The PDK used here is ASAP7 with modified .lib files: the timing, capacitance and power values were changed, while the .lef, .gds and wire RC files are unchanged. All results below are for the modified .lib, and differ from what the original PDK gives.

## src/rtl/seg7_pkg.sv

```systemverilog
// Shared definitions for the multiplexed 7-segment display driver:
// segment bit positions, the active-high hex glyph table and the scan FSM states.
package seg7_pkg;

    localparam int SEG_A = 0;
    localparam int SEG_B = 1;
    localparam int SEG_C = 2;
    localparam int SEG_D = 3;
    localparam int SEG_E = 4;
    localparam int SEG_F = 5;
    localparam int SEG_G = 6;

    // Glyphs 0-9, A, b, C, d, E, F; bit SEG_A is the LSB, a set bit lights the segment.
    localparam logic [6:0] HEX_SEG [16] = '{
        7'h3F, 7'h06, 7'h5B, 7'h4F, 7'h66, 7'h6D, 7'h7D, 7'h07,
        7'h7F, 7'h6F, 7'h77, 7'h7C, 7'h39, 7'h5E, 7'h79, 7'h71
    };

    typedef enum logic [1:0] {
        IDLE  = 2'd0,
        BLANK = 2'd1,
        SHOW  = 2'd2
    } scan_state_e;

endpackage

```

## src/rtl/seg7_hex_lut.sv

```systemverilog
// Combinational hex nibble to 7-segment pattern decoder with selectable
// output polarity.
module seg7_hex_lut
    import seg7_pkg::*;
#(
    parameter bit SEG_ACTIVE_LOW = 1'b1
) (
    input  logic [3:0] nibble_i,
    output logic [6:0] seg_o
);

    always_comb begin
        seg_o = SEG_ACTIVE_LOW ? ~HEX_SEG[nibble_i] : HEX_SEG[nibble_i];
    end

endmodule

```

## src/rtl/seg7_scan_driver.sv

```systemverilog
// Time-multiplexed NUM_DIGITS 7-segment driver: shadow/display double buffer
// swapped at frame boundaries, anti-ghosting blank gap and leading-zero blanking.
module seg7_scan_driver
    import seg7_pkg::*;
#(
    parameter int NUM_DIGITS     = 4,
    parameter int REFRESH_DIV    = 1000,
    parameter int BLANK_CYCLES   = 2,
    parameter bit SEG_ACTIVE_LOW = 1'b1,
    parameter bit AN_ACTIVE_LOW  = 1'b1
) (
    input  logic                    clk,
    input  logic                    rst,
    input  logic                    enable,
    input  logic                    load,
    input  logic [4*NUM_DIGITS-1:0] value,
    input  logic [NUM_DIGITS-1:0]   dp_in,
    input  logic                    lz_suppress,
    output logic [6:0]              seg,
    output logic                    dp,
    output logic [NUM_DIGITS-1:0]   an,
    output logic                    frame_start
);

    localparam int CNT_MAX = (REFRESH_DIV > BLANK_CYCLES) ? REFRESH_DIV : BLANK_CYCLES;
    localparam int CNT_W   = (CNT_MAX > 1) ? $clog2(CNT_MAX) : 1;
    localparam int IDX_W   = $clog2(NUM_DIGITS);

    localparam logic [CNT_W-1:0] SHOW_LAST  = CNT_W'(REFRESH_DIV - 1);
    localparam logic [CNT_W-1:0] BLANK_LAST = CNT_W'((BLANK_CYCLES > 0) ? BLANK_CYCLES - 1 : 0);
    localparam logic [IDX_W-1:0] IDX_LAST   = IDX_W'(NUM_DIGITS - 1);
    localparam scan_state_e      ENTRY_ST   = (BLANK_CYCLES > 0) ? BLANK : SHOW;

    localparam logic [6:0]            SEG_OFF = {7{SEG_ACTIVE_LOW}};
    localparam logic                  DP_OFF  = SEG_ACTIVE_LOW;
    localparam logic [NUM_DIGITS-1:0] AN_OFF  = {NUM_DIGITS{AN_ACTIVE_LOW}};

    scan_state_e            state_q, state_d;
    logic [IDX_W-1:0]       idx_q, idx_d;
    logic [CNT_W-1:0]       cnt_q, cnt_d;
    logic                   frame_boundary;

    logic [NUM_DIGITS-1:0][3:0] shadow_val_q, shadow_val_d;
    logic [NUM_DIGITS-1:0][3:0] disp_val_q, disp_val_d;
    logic [NUM_DIGITS-1:0]      shadow_dp_q, shadow_dp_d;
    logic [NUM_DIGITS-1:0]      disp_dp_q, disp_dp_d;

    logic [6:0]            seg_q, seg_d;
    logic                  dp_q, dp_d;
    logic [NUM_DIGITS-1:0] an_q, an_d;
    logic                  fs_q, fs_d;

    logic                  showing;
    logic                  all_zero;
    logic [NUM_DIGITS-1:0] lead_zero;
    logic [NUM_DIGITS-1:0] an_onehot;
    logic [6:0]            lut_seg;

    always_ff @(posedge clk) begin
        if (rst) begin
            state_q      <= IDLE;
            idx_q        <= '0;
            cnt_q        <= '0;
            shadow_val_q <= '0;
            shadow_dp_q  <= '0;
            disp_val_q   <= '0;
            disp_dp_q    <= '0;
            seg_q        <= SEG_OFF;
            dp_q         <= DP_OFF;
            an_q         <= AN_OFF;
            fs_q         <= 1'b0;
        end else begin
            state_q      <= state_d;
            idx_q        <= idx_d;
            cnt_q        <= cnt_d;
            shadow_val_q <= shadow_val_d;
            shadow_dp_q  <= shadow_dp_d;
            disp_val_q   <= disp_val_d;
            disp_dp_q    <= disp_dp_d;
            seg_q        <= seg_d;
            dp_q         <= dp_d;
            an_q         <= an_d;
            fs_q         <= fs_d;
        end
    end

    // Scan sequencer; every transition into digit 0 is a frame boundary.
    always_comb begin
        state_d        = state_q;
        idx_d          = idx_q;
        cnt_d          = cnt_q;
        frame_boundary = 1'b0;
        if (!enable) begin
            state_d = IDLE;
            idx_d   = '0;
            cnt_d   = '0;
        end else begin
            case (state_q)
                IDLE: begin
                    state_d        = ENTRY_ST;
                    idx_d          = '0;
                    cnt_d          = '0;
                    frame_boundary = 1'b1;
                end
                BLANK: begin
                    if (cnt_q == BLANK_LAST) begin
                        state_d = SHOW;
                        cnt_d   = '0;
                    end else begin
                        cnt_d = cnt_q + CNT_W'(1);
                    end
                end
                SHOW: begin
                    if (cnt_q == SHOW_LAST) begin
                        state_d = ENTRY_ST;
                        cnt_d   = '0;
                        if (idx_q == IDX_LAST) begin
                            idx_d          = '0;
                            frame_boundary = 1'b1;
                        end else begin
                            idx_d = idx_q + IDX_W'(1);
                        end
                    end else begin
                        cnt_d = cnt_q + CNT_W'(1);
                    end
                end
                default: begin
                    state_d = IDLE;
                    idx_d   = '0;
                    cnt_d   = '0;
                end
            endcase
        end
    end

    // A load coinciding with a boundary goes straight through to the display copy.
    always_comb begin
        shadow_val_d = shadow_val_q;
        shadow_dp_d  = shadow_dp_q;
        disp_val_d   = disp_val_q;
        disp_dp_d    = disp_dp_q;
        if (load) begin
            shadow_val_d = value;
            shadow_dp_d  = dp_in;
        end
        if (frame_boundary) begin
            disp_val_d = shadow_val_d;
            disp_dp_d  = shadow_dp_d;
        end
    end

    always_comb begin
        all_zero  = 1'b1;
        lead_zero = '0;
        for (int i = NUM_DIGITS - 1; i >= 0; i--) begin
            all_zero     = all_zero & (disp_val_q[i] == 4'd0);
            lead_zero[i] = all_zero;
        end
        lead_zero[0] = 1'b0;
    end

    always_comb begin
        an_onehot = '0;
        for (int i = 0; i < NUM_DIGITS; i++) begin
            an_onehot[i] = (idx_q == IDX_W'(i));
        end
    end

    seg7_hex_lut #(
        .SEG_ACTIVE_LOW(SEG_ACTIVE_LOW)
    ) u_lut (
        .nibble_i(disp_val_q[idx_q]),
        .seg_o   (lut_seg)
    );

    // Blanked leading zeros keep their anode and dp so the digit position stays lit.
    always_comb begin
        showing = enable && (state_q == SHOW);
        an_d    = showing ? (an_onehot ^ AN_OFF) : AN_OFF;
        seg_d   = (showing && !(lz_suppress && lead_zero[idx_q])) ? lut_seg : SEG_OFF;
        dp_d    = (showing && disp_dp_q[idx_q]) ? ~DP_OFF : DP_OFF;
        fs_d    = showing && (idx_q == '0) && (cnt_q == '0);
    end

    assign seg         = seg_q;
    assign dp          = dp_q;
    assign an          = an_q;
    assign frame_start = fs_q;

endmodule

```

## config.mk

```make
export PLATFORM = asap7
export DESIGN_NAME = seg7_scan_driver
export DESIGN_NICKNAME = d
export VERILOG_FILES = /design/src/rtl/seg7_pkg.sv /design/src/rtl/seg7_hex_lut.sv /design/src/rtl/seg7_scan_driver.sv
export SDC_FILE = /design/constraint.sdc
export NUM_CORES = 1
export LEC_CHECK = 0
export ABC_AREA = 1
export BC_NLDM_LIB_FILES = /design/modified/asap7sc7p5t_AO_RVT_FF_nldm_211120.lib /design/modified/asap7sc7p5t_INVBUF_RVT_FF_nldm_220122.lib /design/modified/asap7sc7p5t_OA_RVT_FF_nldm_211120.lib /design/modified/asap7sc7p5t_SIMPLE_RVT_FF_nldm_211120.lib /design/modified/asap7sc7p5t_SEQ_RVT_FF_nldm_220123.lib
export BUFFER_PORTS_ARGS = -buffer_cell BUFx2_ASAP7_75t_R
export CAP_MARGIN = 15
export CORE_UTILIZATION = 48
export CORNER = BC
export CTS_CLUSTER_DIAMETER = 30
export DETAILED_ROUTE_END_ITERATION = 6
export PLACE_DENSITY = 0.77
export SLEW_MARGIN = 20
export SYNTH_ARGS = -nofsm -noshare
export SYNTH_HDL_FRONTEND = slang
export SYNTH_SLANG_ARGS = --single-unit
```

## constraint.sdc

```tcl
# times in ps, capacitances in fF
create_clock -name clk -period 349 [get_ports clk]
set_input_delay 0 -clock clk [delete_from_list [all_inputs] [get_ports clk]]
set_output_delay 0 -clock clk [all_outputs]
set_load 2 [all_outputs]
```

## asap7_excerpts/config.mk

```make
# From asap7/config.mk (excerpt)
# A value set with ?= is a default, which the design's own settings replace.
export DONT_USE_CELLS          = *x1p*_ASAP7* *xp*_ASAP7*
export DONT_USE_CELLS          += SDF* ICG*
export IO_PLACER_H             ?= M4
export IO_PLACER_V             ?= M5
export MIN_ROUTING_LAYER       ?= M2
export MIN_CLK_ROUTING_LAYER   ?= M4
export MAX_ROUTING_LAYER       ?= M7
```

## asap7_excerpts/tech.lef

```lef
# From asap7/lef/asap7_tech_1x_201209.lef (excerpt)
LAYER M1
  TYPE ROUTING ;
  DIRECTION VERTICAL ;
  PITCH 0.036 ;
  WIDTH 0.018 ;
END M1
LAYER M2
  TYPE ROUTING ;
  DIRECTION HORIZONTAL ;
  WIDTH 0.018 ;
  PITCH 0.045 0.036 ;
END M2
LAYER M3
  TYPE ROUTING ;
  DIRECTION VERTICAL ;
  PITCH 0.036 ;
  WIDTH 0.018 ;
END M3
LAYER M4
  TYPE ROUTING ;
  DIRECTION HORIZONTAL ;
  PITCH 0.048 ;
  WIDTH 0.024 ;
END M4
LAYER M5
  TYPE ROUTING ;
  DIRECTION VERTICAL ;
  PITCH 0.048 ;
  WIDTH 0.024 ;
END M5
LAYER M6
  TYPE ROUTING ;
  DIRECTION HORIZONTAL ;
  PITCH 0.064 ;
  WIDTH 0.032 ;
END M6
LAYER M7
  TYPE ROUTING ;
  DIRECTION VERTICAL ;
  PITCH 0.064 ;
  WIDTH 0.032 ;
  TYPE ROUTING ;
  DIRECTION VERTICAL ;
END M7
# From asap7/lef/asap7sc7p5t_28_R_1x_220121a.lef (excerpt)
SITE asap7sc7p5t
  CLASS CORE ;
  SIZE 0.054 BY 0.270 ;
END asap7sc7p5t
```

## asap7_excerpts/setRC.tcl

```tcl
# From asap7/setRC.tcl (excerpt)
# kohm/um and fF/um, for estimates until the routed wires are extracted.
set_layer_rc -layer M2 -resistance 4.62311E-02 -capacitance 1.84542E-01
set_layer_rc -layer M3 -resistance 3.63251E-02 -capacitance 1.53955E-01
set_layer_rc -layer M4 -resistance 2.03083E-02 -capacitance 1.89434E-01
set_layer_rc -layer M5 -resistance 1.93005E-02 -capacitance 1.71593E-01
set_layer_rc -layer M6 -resistance 1.18619E-02 -capacitance 1.76146E-01
set_layer_rc -layer M7 -resistance 1.25311E-02 -capacitance 1.47030E-01
set_wire_rc -signal -resistance 3.23151E-02 -capacitance 1.73323E-01
set_wire_rc -clock -resistance 5.13971E-02 -capacitance 1.44549E-01
```

## asap7_excerpts/modified/cells.lib

```liberty
/* Modified .lib (not the original ASAP7 values) */
/* Excerpt of the modified library that the flow read. Cells: for some kinds of gate, the type with
   the most instances after synthesis (run 1). Some cells of the worst setup path after synthesis
   (run 1) are included. Delay tables are given for some arcs of that path, cut to the rows and
   columns near its slews and loads. Where several tables fit an arc's edges, the slowest sets its
   delay; tables that set no delay on this path are left out. Further tables are examples, with
   their first few index points only. All files have the units and conditions of the first. Other
   cells, attributes and tables are omitted. */
/* /design/modified/asap7sc7p5t_AO_RVT_FF_nldm_211120.lib (modified) */
library (asap7sc7p5t_AO_RVT_FF_nldm_211120) {
  delay_model : table_lookup;
  capacitive_load_unit (1,ff);
  leakage_power_unit : "1pW";
  time_unit : "1ps";
  voltage_unit : "1V";
  input_threshold_pct_fall : 50;
  input_threshold_pct_rise : 50;
  nom_voltage : 0.77;
  output_threshold_pct_fall : 50;
  output_threshold_pct_rise : 50;
  slew_lower_threshold_pct_fall : 10;
  slew_lower_threshold_pct_rise : 10;
  slew_upper_threshold_pct_fall : 90;
  slew_upper_threshold_pct_rise : 90;
  lu_table_template (delay_template_7x7_x1) {
    variable_1 : input_net_transition;
    variable_2 : total_output_net_capacitance;
  }
  cell (AO21x1_ASAP7_75t_R) {
    area : 0.08748;
    pin (Y) {
      direction : output;
      function : "(A1 * A2) + (B)";
      max_capacitance : 46.08;
      timing () {
        related_pin : "B";
        timing_sense : positive_unate;
        timing_type : combinational;
        when : "(!A1 * A2)";
        cell_fall (delay_template_7x7_x1) {
          index_1 ("5, 10, 20");
          index_2 ("1.44, 2.88");
          values ( \
            "17.3406, 21.1709", \
            "18.4683, 22.2873", \
            "20.5997, 24.4417" \
          );
        }
      }
    }
    pin (A1) {
      direction : input;
      capacitance : 0.837011;
    }
    pin (A2) {
      direction : input;
      capacitance : 0.856134;
    }
    pin (B) {
      direction : input;
      capacitance : 0.856525;
    }
  }
  cell (AOI21x1_ASAP7_75t_R) {
    area : 0.11664;
    leakage_power () {
      value : 97.759;
    }
    pin (Y) {
      direction : output;
      function : "(!A1 * !B) + (!A2 * !B)";
      max_capacitance : 23.04;
    }
    pin (A1) {
      direction : input;
      capacitance : 1.67372;
    }
    pin (A2) {
      direction : input;
      capacitance : 1.47119;
    }
    pin (B) {
      direction : input;
      capacitance : 1.67619;
    }
  }
}
/* /design/modified/asap7sc7p5t_INVBUF_RVT_FF_nldm_220122.lib (modified) */
library (asap7sc7p5t_INVBUF_RVT_FF_nldm_211120) {
  lu_table_template (delay_template_7x7_x1) {
    variable_1 : input_net_transition;
    variable_2 : total_output_net_capacitance;
  }
  cell (BUFx2_ASAP7_75t_R) {
    area : 0.0729;
    leakage_power () {
      value : 170.478;
    }
    pin (Y) {
      direction : output;
      function : "A";
      max_capacitance : 92.16;
    }
    pin (A) {
      direction : input;
      capacitance : 0.779007;
    }
  }
  cell (BUFx6f_ASAP7_75t_R) {
    area : 0.1458;
    pin (Y) {
      direction : output;
      function : "A";
      max_capacitance : 184.32;
      timing () {
        related_pin : "A";
        timing_sense : positive_unate;
        timing_type : combinational;
        cell_rise (delay_template_7x7_x1) {
          index_1 ("20, 40");
          index_2 ("11.52, 23.04");
          values ( \
            "21.1202, 26.8714", \
            "24.9302, 30.6795" \
          );
        }
      }
    }
    pin (A) {
      direction : input;
      capacitance : 1.79977;
    }
  }
  cell (INVx1_ASAP7_75t_R) {
    area : 0.04374;
    leakage_power () {
      value : 50.5551;
    }
    pin (Y) {
      direction : output;
      function : "!A";
      max_capacitance : 46.08;
    }
    pin (A) {
      direction : input;
      capacitance : 0.827296;
    }
  }
  cell (INVx4_ASAP7_75t_R) {
    area : 0.08748;
    pin (Y) {
      direction : output;
      function : "!A";
      max_capacitance : 184.32;
      timing () {
        related_pin : "A";
        timing_sense : negative_unate;
        timing_type : combinational;
        cell_fall (delay_template_7x7_x1) {
          index_1 ("40, 80, 160");
          index_2 ("5.76, 11.52, 23.04");
          values ( \
            "13.105, 19.0645, 28.0301", \
            "16.5365, 24.4235, 36.5202", \
            "20.5627, 31.0537, 47.1182" \
          );
        }
      }
    }
    pin (A) {
      direction : input;
      capacitance : 3.13789;
    }
  }
}
/* /design/modified/asap7sc7p5t_OA_RVT_FF_nldm_211120.lib (modified) */
library (asap7sc7p5t_OA_RVT_FF_nldm_211120) {
  lu_table_template (delay_template_7x7_x1) {
    variable_1 : input_net_transition;
    variable_2 : total_output_net_capacitance;
  }
  cell (OAI21x1_ASAP7_75t_R) {
    area : 0.11664;
    leakage_power () {
      value : 146.519;
    }
    pin (Y) {
      direction : output;
      function : "(!A1 * !A2) + (!B)";
      max_capacitance : 46.08;
      timing () {
        related_pin : "A1";
        timing_sense : negative_unate;
        timing_type : combinational;
        cell_rise (delay_template_7x7_x1) {
          index_1 ("5, 10, 20");
          index_2 ("0.72, 1.44");
          values ( \
            "8.15779, 10.2078", \
            "9.76859, 11.7865", \
            "12.4568, 14.9527" \
          );
        }
      }
    }
    pin (A1) {
      direction : input;
      capacitance : 1.64815;
    }
    pin (A2) {
      direction : input;
      capacitance : 1.43496;
    }
    pin (B) {
      direction : input;
      capacitance : 1.83392;
    }
  }
}
/* /design/modified/asap7sc7p5t_SIMPLE_RVT_FF_nldm_211120.lib (modified) */
library (asap7sc7p5t_SIMPLE_RVT_FF_nldm_250407) {
  lu_table_template (delay_template_7x7) {
    variable_1 : input_net_transition;
    variable_2 : total_output_net_capacitance;
  }
  power_lut_template (power_template_7x7) {
    variable_1 : input_transition_time;
    variable_2 : total_output_net_capacitance;
  }
  cell (AND2x2_ASAP7_75t_R) {
    area : 0.08748;
    cell_leakage_power : 202.885;
    leakage_power () {
      value : 202.885;
    }
    pin (Y) {
      direction : output;
      function : "(A * B)";
      max_capacitance : 92.16;
      timing () {
        related_pin : "A";
        timing_sense : positive_unate;
        timing_type : combinational;
        cell_rise (delay_template_7x7) {
          index_1 ("5, 10, 20");
          index_2 ("1.44, 2.88");
          values ( \
            "14.3666, 16.8266", \
            "15.3255, 17.7832", \
            "17.0369, 19.5076" \
          );
        }
      }
    }
    pin (A) {
      direction : input;
      capacitance : 0.763461;
    }
    pin (B) {
      direction : input;
      capacitance : 0.778965;
    }
  }
  cell (NAND2x1_ASAP7_75t_R) {
    area : 0.08748;
    cell_leakage_power : 101.502;
    leakage_power () {
      value : 101.502;
    }
    pin (Y) {
      direction : output;
      function : "(!A) + (!B)";
      max_capacitance : 46.08;
      timing () {
        related_pin : "B";
        timing_sense : negative_unate;
        timing_type : combinational;
        cell_rise (delay_template_7x7) {
          index_1 ("10, 20");
          index_2 ("0.72, 1.44");
          values ( \
            "6.32113, 8.03228", \
            "8.13742, 10.4004" \
          );
        }
      }
      internal_power () {
        related_pin : "B";
        rise_power (power_template_7x7) {
          index_1 ("5, 10");
          index_2 ("0.72, 1.44, 2.88");
          values ( \
            "0.419567, 0.458722, 0.494549", \
            "0.38267, 0.416641, 0.456155" \
          );
        }
      }
    }
    pin (A) {
      direction : input;
      capacitance : 1.41346;
    }
    pin (B) {
      direction : input;
      capacitance : 1.41552;
    }
  }
  cell (NOR2x1_ASAP7_75t_R) {
    area : 0.08748;
    cell_leakage_power : 50.9189;
    leakage_power () {
      value : 50.9189;
    }
    pin (Y) {
      direction : output;
      function : "(!A * !B)";
      max_capacitance : 46.08;
      internal_power () {
        related_pin : "B";
        rise_power (power_template_7x7) {
          index_1 ("5, 10, 20");
          index_2 ("0.72, 1.44, 2.88");
          values ( \
            "0.536155, 0.548545, 0.558511", \
            "0.522379, 0.532654, 0.546196", \
            "0.519944, 0.525158, 0.533794" \
          );
        }
      }
    }
    pin (A) {
      direction : input;
      capacitance : 0.969602;
    }
    pin (B) {
      direction : input;
      capacitance : 0.982729;
    }
  }
  cell (NOR2x2_ASAP7_75t_R) {
    area : 0.1458;
    pin (Y) {
      direction : output;
      function : "(!A * !B)";
      max_capacitance : 92.16;
      timing () {
        related_pin : "A";
        timing_sense : negative_unate;
        timing_type : combinational;
        cell_rise (delay_template_7x7) {
          index_1 ("20, 40");
          index_2 ("2.88, 5.76");
          values ( \
            "11.4913, 15.5269", \
            "14.0161, 18.8461" \
          );
        }
        cell_fall (delay_template_7x7) {
          index_1 ("5, 10, 20");
          index_2 ("1.44, 2.88, 5.76");
          values ( \
            "6.65533, 8.38283, 11.7068", \
            "8.10879, 9.85392, 13.1972", \
            "10.287, 12.4992, 16.2124" \
          );
        }
      }
    }
    pin (A) {
      direction : input;
      capacitance : 1.8764;
    }
    pin (B) {
      direction : input;
      capacitance : 1.98166;
    }
  }
  cell (OR4x1_ASAP7_75t_R) {
    area : 0.10206;
    cell_leakage_power : 116.776;
    leakage_power () {
      value : 116.776;
    }
    pin (Y) {
      direction : output;
      function : "(A) + (B) + (C) + (D)";
      max_capacitance : 46.08;
      timing () {
        related_pin : "A";
        timing_sense : positive_unate;
        timing_type : combinational;
        cell_rise (delay_template_7x7) {
          index_1 ("5, 10, 20");
          index_2 ("0.72, 1.44");
          values ( \
            "9.86772, 11.9051", \
            "11.2776, 13.3175", \
            "13.2212, 15.3017" \
          );
        }
      }
    }
    pin (A) {
      direction : input;
      capacitance : 0.762039;
    }
    pin (B) {
      direction : input;
      capacitance : 0.711828;
    }
    pin (C) {
      direction : input;
      capacitance : 0.710307;
    }
    pin (D) {
      direction : input;
      capacitance : 0.731314;
    }
  }
  cell (XNOR2x2_ASAP7_75t_R) {
    area : 0.16038;
    cell_leakage_power : 328.797;
    leakage_power () {
      value : 328.797;
    }
    pin (Y) {
      direction : output;
      function : "(A * B) + (!A * !B)";
      max_capacitance : 92.16;
      timing () {
        related_pin : "A";
        timing_sense : non_unate;
        timing_type : combinational;
        cell_rise (delay_template_7x7) {
          index_1 ("5, 10");
          index_2 ("1.44, 2.88, 5.76");
          values ( \
            "13.0632, 14.4917, 17.0563", \
            "13.7911, 15.223, 17.785" \
          );
        }
      }
    }
    pin (A) {
      direction : input;
      capacitance : 1.03895;
    }
    pin (B) {
      direction : input;
      capacitance : 0.973766;
    }
  }
}
/* /design/modified/asap7sc7p5t_SEQ_RVT_FF_nldm_220123.lib (modified) */
library (asap7sc7p5t_SEQ_RVT_FF_nldm_220123) {
  lu_table_template (delay_template_7x7) {
    variable_1 : input_net_transition;
    variable_2 : total_output_net_capacitance;
  }
  power_lut_template (passive_power_template_7x1) {
    variable_1 : input_transition_time;
  }
  cell (DFFHQNx1_ASAP7_75t_R) {
    area : 0.2916;
    leakage_power () {
      value : 209.47;
    }
    pin (QN) {
      direction : output;
      function : "IQN";
      max_capacitance : 46.08;
      timing () {
        related_pin : "CLK";
        timing_sense : non_unate;
        timing_type : rising_edge;
        cell_rise (delay_template_7x7) {
          index_1 ("5, 10");
          index_2 ("1.44, 2.88");
          values ( \
            "42.2783, 48.4875", \
            "44.026, 50.2423" \
          );
        }
      }
    }
    pin (CLK) {
      direction : input;
      capacitance : 0.51679;
      internal_power () {
        when : "(!D * !QN)";
        fall_power (passive_power_template_7x1) {
          index_1 ("5, 10, 20");
          values ( \
            "1.27009, 1.25984, 1.25072" \
          );
        }
      }
    }
    pin (D) {
      direction : input;
      capacitance : 0.615136;
    }
    ff (IQN,IQNN) {
      clocked_on : "CLK";
      next_state : "!D";
    }
  }
}
```

Results with the modified .lib:
After elaboration in Yosys (flattened, before gate mapping)
Memories as Yosys holds them, arrays and structs flattened.
Index checks and enable logic that the tools add are counted.
Widths: inputs -> output; s select.

cells by class
  $add $sub $neg = 2
  order comparisons = 2
  equality and inequality tests = 9
  mux-type cells = 24
  bitwise logic cells = 9
  reduce and logical (&&, ||, !) cells = 18

operator list
  cell                   count
  $mux 10                2
  $pmux 10 s2            1
  $mux 16                1
  $mux 7                 2
  $logic_not 4->1        3
  $add 10x1->10 const B  1
  $eq 10x1->1 const B    1
  $eq 10x10->1 const B   1
  $logic_not 10->1       1
  $bmux 4 s2             1
  $mux 2                 4
  $mux 4                 2
  $not 7->7              1
  $eq 2x2->1 const B     3
  $logic_and 1x1->1      6
  $mux 1                 6
  $pmux 2 s3             1
  $reduce_or 2->1        3
  $ge 5x5->1 const B     1
  $not 4->5              1
  $bmux 1 s2             2
  $eq 2x1->1 const B     2
  $logic_not 2->1        2
  $ne 2x2->1 const B     2
  9 further kinds        14

word-level totals
  register bits after elaboration = 67
  bits in read-only memories = 112
  output and inout port bits = 13
  word-level logic and storage cells = 82
  memories = 1

memory list
  memory           depth  width  rd ports  clocked after memory_dff  wr ports  line                source
  (no name shown)  16     7      1         0                         0         seg7_hex_lut.sv:13  seg_o = SEG_ACTIVE_LOW ? ~HEX_SEG[nibble_i] : HEX_SEG[nibble_i];

Depth between registers and ports, before layout
Gate-level depths: netlist (run 1).

  word-level depth = 10
  depth in mapped cells = 10
  gate-level depth less buffers = 9

Cells and area by module
A second synthesis (run 1) with hierarchy kept.

unflattened totals
  cell total of the unflattened synthesis = 413
  area, all modules = 55.287 um^2

by module, submodules not included
  module            instances  cells an instance  area an instance (um^2)  sequential area each (um^2)
  seg7_scan_driver  1          379                51.540                   19.537
  seg7_hex_lut      1          34                 3.747                    0.000

Worst setup path after synthesis (run 1)
OpenSTA, ideal clock, no wires.

  path kind = flip-flop to flip-flop
  from = register idx_q[0]
  to = register seg_q[3] (netlist: seg[3])
  library setup time = 17.5 ps
  arrival time = 190.2 ps
  setup slack = 141.3 ps
  cell stages (with the launch flop) = 10
  path buffers = 2
  cells stage by stage = DFFHQNx1 BUFx6f BUFx12f NOR2x2 AO21x1 AOI21x1 INVx4 NOR2x2 AOI21x1 NAND2x1

on the way
  cells in the longest elaborated chain, start to end = 7
  elaborated cells between the ends (all ways) = 14

ends and longest elaborated chain
  item                                                               line                                              source
  from (decl)                                                        seg7_scan_driver.sv:39                            logic [IDX_W-1:0] idx_q, idx_d;
  from (signal assigned)                                             seg7_scan_driver.sv:74                            idx_q <= idx_d;
  $bmux 4 s2 or $bmux 1 s2 (tied branches)                           seg7_scan_driver.sv:172, seg7_scan_driver.sv:180
  $mux 4 (not written as such) or $mux 1 (tied branches)             seg7_scan_driver.sv:172, seg7_scan_driver.sv:180
  $not 4->5 or $logic_and 1x1->1 (tied branches)                     -
  $mem_v2 16x7 or $logic_not 1->1 (tied branches)                    -
  $mux 7 (not written as such) or $logic_and 1x1->1 (tied branches)  seg7_hex_lut.sv:13, seg7_scan_driver.sv:180
  $mux 7 (not written as such) or $not 1->1 (tied branches)          -
  $not 7->7 or $reduce_or 2->1 (tied branches)                       -
  to (signal assigned)                                               seg7_scan_driver.sv:80                            seg_q <= seg_d;
  to (decl)                                                          seg7_scan_driver.sv:48                            logic [6:0] seg_q, seg_d;

Parallel ways exist; a longest one is shown, timed or not. The select of a mux whose other input is x is not followed.
A chain may end at the register's enable or synchronous reset.

Worst setup path after layout (run 1)
  from = register idx_q[0]
  to = register disp_val_q[2] in the netlist's numbering

on the way
  cells in the longest elaborated chain, start to end = 5

ends and longest elaborated chain
  item                  line                     source
  $eq 2x2->1            seg7_scan_driver.sv:117  if (idx_q == IDX_LAST) begin
  $mux 1                seg7_scan_driver.sv:117
  $mux 1                seg7_scan_driver.sv:114  if (cnt_q == SHOW_LAST) begin
  $pmux 1 s2            seg7_scan_driver.sv:98   case (state_q)
  $mux 1                seg7_scan_driver.sv:93   if (!enable) begin
  to (signal assigned)  seg7_scan_driver.sv:78   disp_val_q <= disp_val_d;
  to (decl)             seg7_scan_driver.sv:44   logic [NUM_DIGITS-1:0][3:0] disp_val_q, disp_val_d;

No other way between the ends.

The excerpt's cells in the synthesized netlist (run 1)
cells by type
  cell type                      count  area (um^2)
  INVx1                          106    4.636
  NOR2x1                         79     6.911
  DFFHQNx1                       67     19.537
  NAND2x1                        55     4.811
  AOI21x1                        29     3.383
  AO21x1                         29     2.537
  OAI21x1                        26     3.033
  BUFx2                          13     0.948
  AND2x2                         10     0.875
  NOR2x2                         4      0.583
  XNOR2x2                        3      0.481
  OR4x1                          3      0.306
  BUFx6f                         2      0.292
  INVx4                          2      0.175
  types not in the excerpt (14)  46     6.240
  total                          474    54.748

Cell delays on the worst setup path before layout (run 1)
OpenSTA, ideal clock, no wires.

launch
  path kind = flip-flop to flip-flop
  launch clock arrival = 0.0 ps

arcs
  cell type  pins       transitions   slew at the input (ps)  fanout  output load (fF)  arc delay (ps)
  DFFHQNx1   CLK to QN  rise to rise  0.0                     1       1.80              42.1
  BUFx6f     A to Y     rise to rise  22.2                    8       12.29             21.9
  BUFx12f    A to Y     rise to rise  17.0                    10      11.93             18.0
  NOR2x2     A to Y     rise to fall  11.5                    1       0.86              7.7
  AO21x1     B to Y     fall to fall  9.8                     1       1.47              18.5
  AOI21x1    A2 to Y    fall to rise  11.0                    6       10.00             33.0
  INVx4      A to Y     rise to fall  62.9                    6       9.92              20.2
  NOR2x2     A to Y     fall to rise  26.1                    2       2.88              12.3
  AOI21x1    A2 to Y    rise to fall  14.2                    1       1.42              9.2
  NAND2x1    B to Y     fall to rise  17.4                    1       0.62              7.3

at the end point
  arrival time = 190.2 ps
  required time = 331.5 ps
  setup slack = 141.3 ps

Results with the modified .lib:
==> impl_metrics.yaml, run 1 <==
outcome:
  outcome: "complete, no violations"
setup_path:
  rrSetupSlack_ps: 76
  r2r-end: "disp_val_q[2]$_SDFFE_PP0P_"
  max_stage_delay_ps: 103
  crit_path_max_fanout: 20
  r2r_cells: 5
  cp-start-kind: "register"
  crit_path_end_kind: "register"
  crit_type: "register to register"
  r2r-start: "idx_q[0]$_SDFFE_PP0P_"
  cp_slowest_cell: "DFFHQNx1"
  cp_cell_sequence: "NOR2x1 -> AOI21x1 -> BUFx3 -> OAI21x1 -> AOI21x1"
  path_common_cell: "AOI21x1"
  cp.arrival_ps: 312
  cp.required_ps: 387
route:
  wl_m3_microns: 413
  wl_per_cell_microns: 1.273
  ant_nets: 0
  wl_m2_microns: 342
  initialDrtViolationCount: 79
  vias_per_cell: 5.527
  drcViolationCount: 0
  m4_length_microns: 65
  vias: 3626
  wl_microns: 835
  firstDrtPassIters: 3
final_layout:
  drive_gt1_share_pct: 26.47
  syn_to_final_growth_pct: 18.56
  n_antenna_cell: 0
  utilization_pct: 57.95
  final_nets: 598
synthesis:
  synth.area.top_cells: "DFFHQNx1 (36%), NOR2x1 (13%), NAND2x1 (8.8%), INVx1 (8.5%), AOI21x1 (6.2%)"
  synthCells: 474
  synth_nets: 499
  synth_flop_cell: "DFFHQNx1"
  synth_cell_types: 28
  syn_avg_cell_area_sq_um: 0.1155
  synth_seq_cells: 67
  mappedNetlistArea_sq_um: 54.75
  synth_most_common_cell: "INVx1"
  synth.yosys.seq_area_share_pct: 35.69
  yosysTopAreaCell: "DFFHQNx1"
  ys.warnings.count: 1
  synth_top_area_share_pct: 35.69
  synth.top_cells.by_count: "INVx1 (106), NOR2x1 (79), DFFHQNx1 (67), NAND2x1 (55)"
  ys_async_sr_fraction_pct: 0
timing:
  post-route-min-period_ps: 273.1
  period_share_pct: 78.25
  fin_setup_tns_ps: 0
  maxSlewHeadroom_pct: 54.11
  slew_viol_final: 0
  fin_ws_ps: 75.91
  rsz0062_at_grt: "no"
  skew_ps: 4.042
  max_freq_mhz: 3662
  hold_viol: 0
  tightest_slew_ps: 146.9
  setup_viol: 0
global_routing:
  grt_max_degree: 41
  track_usage_pct: 6.942
  grt_pass1_vias: 3587
  grt_pass1_wl_microns: 1501
  overflow: 0
power_and_ir_drop:
  power_density_nw_per_um2: 15180
  power.share.switching_pct: 21.69
  power.internal_uw: 771.6
  power.leakage_uw: 0.05715
  seq_power_share_pct: 54.6
  power_frac_comb_pct: 16.5
  p_sw_uw: 213.7
  power.share.clock_pct: 28.9
  ir_worst_vdd_v: 0.005953
worst_hold_path:
  min_to: "shadow_val_q[8]$_SDFF_PP0_"
  hold_start: "value[8]"
  hold_depth: 7
  hold_class: "input pin to register"
cts:
  clock-sinks: 67
  path_clk_slew_ps: 19
  cts_buffer_depth: 2
  cts-resized-gates: 0
  numCtsBuffers: 9
  cts-htree-levels: 3
  clk_latency_ps: 53
  tritoncts: "built"
  cts_setup_buffers: 0
  root_buffer: "BUFx4"
placed_design:
  port_buffers: 37
  hpwl_microns: 595.7
  pre_cts_ws_ps: 79.01
  gp_congestion: 0.5700
floorplan:
  core-area_sq_um: 112.0
  num_rows: 39
  io-pin-count: 38
  die_h_microns: 12.68
  start_util_pct: 48.87
  die_area_sq_um: 160.8
  die_width_microns: 12.68
flow_run:
  maxCapViolCount: 0
## final cells by class
type	count	area, sq um
clock buffers	12	1.458
clock inverters	4	0.3062
fillers	572	47.11
inverters	111	4.986
multi-input cells	278	28.55
flip-flops and latches	67	19.54
well taps	78	2.274
repair buffers	106	7.800
## sequential cells by signal (all words and copies together), names as in the netlist
signal,flops
an,4
cnt_q,10
disp_dp_q,4
disp_val_q,16
dp,1
frame_start,1
idx_q,2
seg,7
shadow_dp_q,4
shadow_val_q,16
state_q,2
## power groups by stage
stage	Sequential [uW]	Combinational, uW	Clock, uW
floorplan	555	125	0
global placement	556	137	0
detailed placement	557	138	0
CTS	538	162	288
global route	538	169	297
finish	538	162	285
## metrics by stage
| stage | area (sq um) | total power, uW | hold slack [ps] | cells |
|---|---|---|---|---|
| floorplan | 54.75 | 679.4 | 13.11 | 474 |
| global placement | 58.48 | 693.6 | 27.28 | 576 |
| detailed placement | 58.48 | 694.7 | 27.65 | 576 |
| CTS | 64.91 | 987.9 | 7.432 | 656 |
| global route | 64.91 | 1004 | 8.333 | 656 |
| finish | 64.91 | 985.3 | 8.646 | 656 |
## what timing repair did
item,4_1_cts,5_1_grt
endpoints found under the hold margin,50,0
hold buffers,64,0
endpoints found under the setup margin,0,0
## cells in the final DEF, fill, tap and decap left out, drive strengths merged
cell    count
AND2       10
AND3        5
AND4        2
AND5        1
AO21       29
AO22        1
AOI21      29
AOI211      1
BUF       118
DFFHQN     67
INV       115
NAND2      58
NAND3       8
NOR2       83
NOR3       13
OA21        1
OAI21      26
OR2         2
OR4         3
XNOR2       3
XOR2        3
## metal layers
layer,GRT usage (%),vias up,share of wire [%]
M4,3.141,16,7.8
M7,0,-,0
M3,13.92,126,49
M5,1.926,0,1.7
M1,-,1622,-
M6,0,0,0
M2,14.95,1862,41
## worst max path at each step
stage	slack (ps)	to	from	depth (start not counted)
global route	70	disp_val_q[6]$_SDFFE_PP0P_	idx_q[0]$_SDFFE_PP0P_	5
floorplan	141	seg[3]$_SDFF_PP1_	idx_q[0]$_SDFFE_PP0P_	9
global placement	85	seg[3]$_SDFF_PP1_	idx_q[0]$_SDFFE_PP0P_	9
finish	76	disp_val_q[2]$_SDFFE_PP0P_	idx_q[0]$_SDFFE_PP0P_	5
CTS	80	disp_val_q[6]$_SDFFE_PP0P_	idx_q[0]$_SDFFE_PP0P_	5
detailed placement	79	seg[3]$_SDFF_PP1_	idx_q[0]$_SDFFE_PP0P_	9
## cells by family after synthesis
family / Yosys count / share of synthesized area, %
DFF: 67 / 35.69
buffers and inverters: 129 / 12.17
AOI/OAI and AO/OA: 87 / 17.10
xor gates and xnor gates: 6 / 1.758
and+or+nand+nor: 185 / 33.29
## worst max-delay path: cells and delay by family, from the launching register on
family	cells	cell delay [ps]
buffers and inverters	1	43
flip-flops	1	103
AND/OR/NAND/NOR	1	54
AO/OA/AOI/OAI	3	48
No activity file was read; power rests on OpenSTA's default activity.
==> run 2, diff against run 1 <==
==> constraint.sdc (replaced) <==
# times in ps, capacitances in fF
create_clock -name clk -period 267 [get_ports clk]
set_input_delay 0 -clock clk [delete_from_list [all_inputs] [get_ports clk]]
set_output_delay 0 -clock clk [all_outputs]
set_load 2 [all_outputs]
Results with the modified .lib:
==> run 2 against run 1 <==
Against the previous run: combinational power rose by 33%; total power is 24% higher; via count fell by 0.30%; cell count up 0.15%; clock skew shrank 0.84 ps; critical endpoint is now seg[3]$_SDFF_PP1_.
==> impl_metrics.yaml, run 2 (synthesis results as in run 1) <==
timing:
  setup_viol: 0
  post-route-min-period_ps: 234.8
  max_freq_mhz: 4259
  period_share_pct: 87.94
  maxSlewHeadroom_pct: 56.13
  hold_viol: 0
  tightest_slew_ps: 140.4
  fin_setup_tns_ps: 0
  skew_ps: 3.203
  rsz0062_at_grt: "no"
  slew_viol_final: 0
cts:
  cts_setup_buffers: 0
  clock-sinks: 67
  cts-resized-gates: 0
  clk_latency_ps: 52
  cts-htree-levels: 3
  tritoncts: "built"
  path_clk_slew_ps: 18
  root_buffer: "BUFx4"
  cts_buffer_depth: 2
  numCtsBuffers: 9
route:
  firstDrtPassIters: 3
  vias: 3615
  ant_nets: 0
  wl_per_cell_microns: 1.288
  drcViolationCount: 0
  initialDrtViolationCount: 101
  vias_per_cell: 5.502
  wl_microns: 846
global_routing:
  grt_pass1_wl_microns: 1510
  grt_max_degree: 41
  use_m4_pct: 2.896
  overflow: 0
  use_m2_pct: 15.77
  grtUsagem3_pct: 13.47
  track_usage_pct: 7.102
  grt_pass1_vias: 3560
  globalRoute.busiestLayer: "M2"
setup_path:
  cp_cell_sequence: "BUFx6f -> NAND2x1 -> NOR2x1 -> NOR2x1 -> NAND2x2 -> INVx2 -> NAND2x1 -> NOR2x1 -> OAI21x1 -> NAND2x1"
  critPathBufInv: 2
  cp-start-kind: "register"
  cp_slowest_cell: "DFFHQNx1"
  cp.arrival_ps: 278
  crit_type: "register to register"
  max_stage_delay_ps: 63
  cpLargestDelayFamily: "simple AND/OR/NAND/NOR gates"
  crit_path_max_fanout: 13
  cp.required_ps: 310
  crit_path_end_kind: "register"
floorplan:
  io-pin-count: 38
  die_h_microns: 12.68
  die_area_sq_um: 160.8
  die_width_microns: 12.68
  core-area_sq_um: 112.0
  num_rows: 39
  start_util_pct: 48.87
placed_design:
  dpl_cell_area_sq_um: 58.77
  gp_congestion: 0.5407
  dp.cells: 578
  hpwl_microns: 602.1
  port_buffers: 37
final_layout:
  final_common_cell: "INVx1"
  final_cell_mix: "INVx1 (106), BUFx2 (104), NOR2x1 (79)"
  nFillCells: 586
  fin_cells: 657
  finalInstanceArea_sq_um: 64.82
  utilization_pct: 57.87
  drive_gt1_share_pct: 26.60
  n_antenna_cell: 0
  syn_to_final_growth_pct: 18.40
  reg.largest.list: "disp_val_q (16), shadow_val_q (16), cnt_q (10)"
  final_nets: 600
power_and_ir_drop:
  power_density_nw_per_um2: 18910
  power.leakage_uw: 0.05737
  ir_worst_vdd_v: 0.007317
outcome:
  outcome: "complete, no violations"
flow_run:
  maxCapViolCount: 0
worst_hold_path:
  hold_class: "input pin to register"
run 2: changes by cell type in the layout (fill, tap and decap cells not counted), sizes merged:
cell and change:
BUF +3, INV -2
run 2: area by class of cell:
| cell class | instances | area (sq um) | area share (%) |
|---|---|---|---|
| Multi-Input combinational cell | 278 | 28.55 | 44.04 |
| Sequential cell | 67 | 19.54 | 30.14 |
| Timing Repair Buffer | 108 | 8.092 | 12.48 |
| Inverter | 111 | 4.986 | 7.692 |
| Tap cell | 78 | 2.274 | 3.509 |
| Clock buffer | 13 | 1.254 | 1.934 |
| Clock inverter | 2 | 0.1312 | 0.2024 |
run 2: tightest hold or removal path, stage by stage:
cell and delay (ps):
BUFx2 11, BUFx2 15, NAND2x1 8, NOR2x1 18, NAND2x1 11, AOI21x1 7
run 2: what timing repair did:
item / in CTS / in global routing
hold buffers: 64 / 0
setup endpoints to repair: 0 / 0
hold endpoints to repair: 48 / 0
run 2: power by group:
part	internal, uW	switching, uW	leakage (uW)
combinational	96.3	118	0.0410
clock	171	137	0.00192
sequential	692	11.5	0.0145
run 2: routing by layer:
metal | part of all wire (%) | routed length (microns)
M2 | 41 | 343
M3 | 48 | 407
M4 | 8.6 | 73
M5 | 2.6 | 22
M6 | 0 | 0
M7 | 0 | 0
run 2: final timing paths:
path,startpoint,to,slack [ps],depth (start not counted)
hold / removal,enable,disp_val_q[8]$_SDFFE_PP0P_,6,6
setup reg to reg,idx_q[0]$_SDFFE_PP0P_,seg[3]$_SDFF_PP1_,32,10
setup / recovery,idx_q[0]$_SDFFE_PP0P_,seg[3]$_SDFF_PP1_,32,10
hold reg to reg,disp_val_q[7]$_SDFFE_PP0P_,disp_val_q[7]$_SDFFE_PP0P_,52,3
run 2: per-stage QoR:
stage / setup WS, ps / hold WS, ps / total power, uW
2_1_floorplan: 59.29 / 13.11 / 888.1
3_3_place_gp: 34.75 / 27.24 / 909.0
3_5_place_dp: 31.86 / 27.29 / 910.4
4_1_cts: 34.78 / 5.100 / 1229
5_1_grt: 25.05 / 6.805 / 1251
6_report: 32.20 / 5.926 / 1226
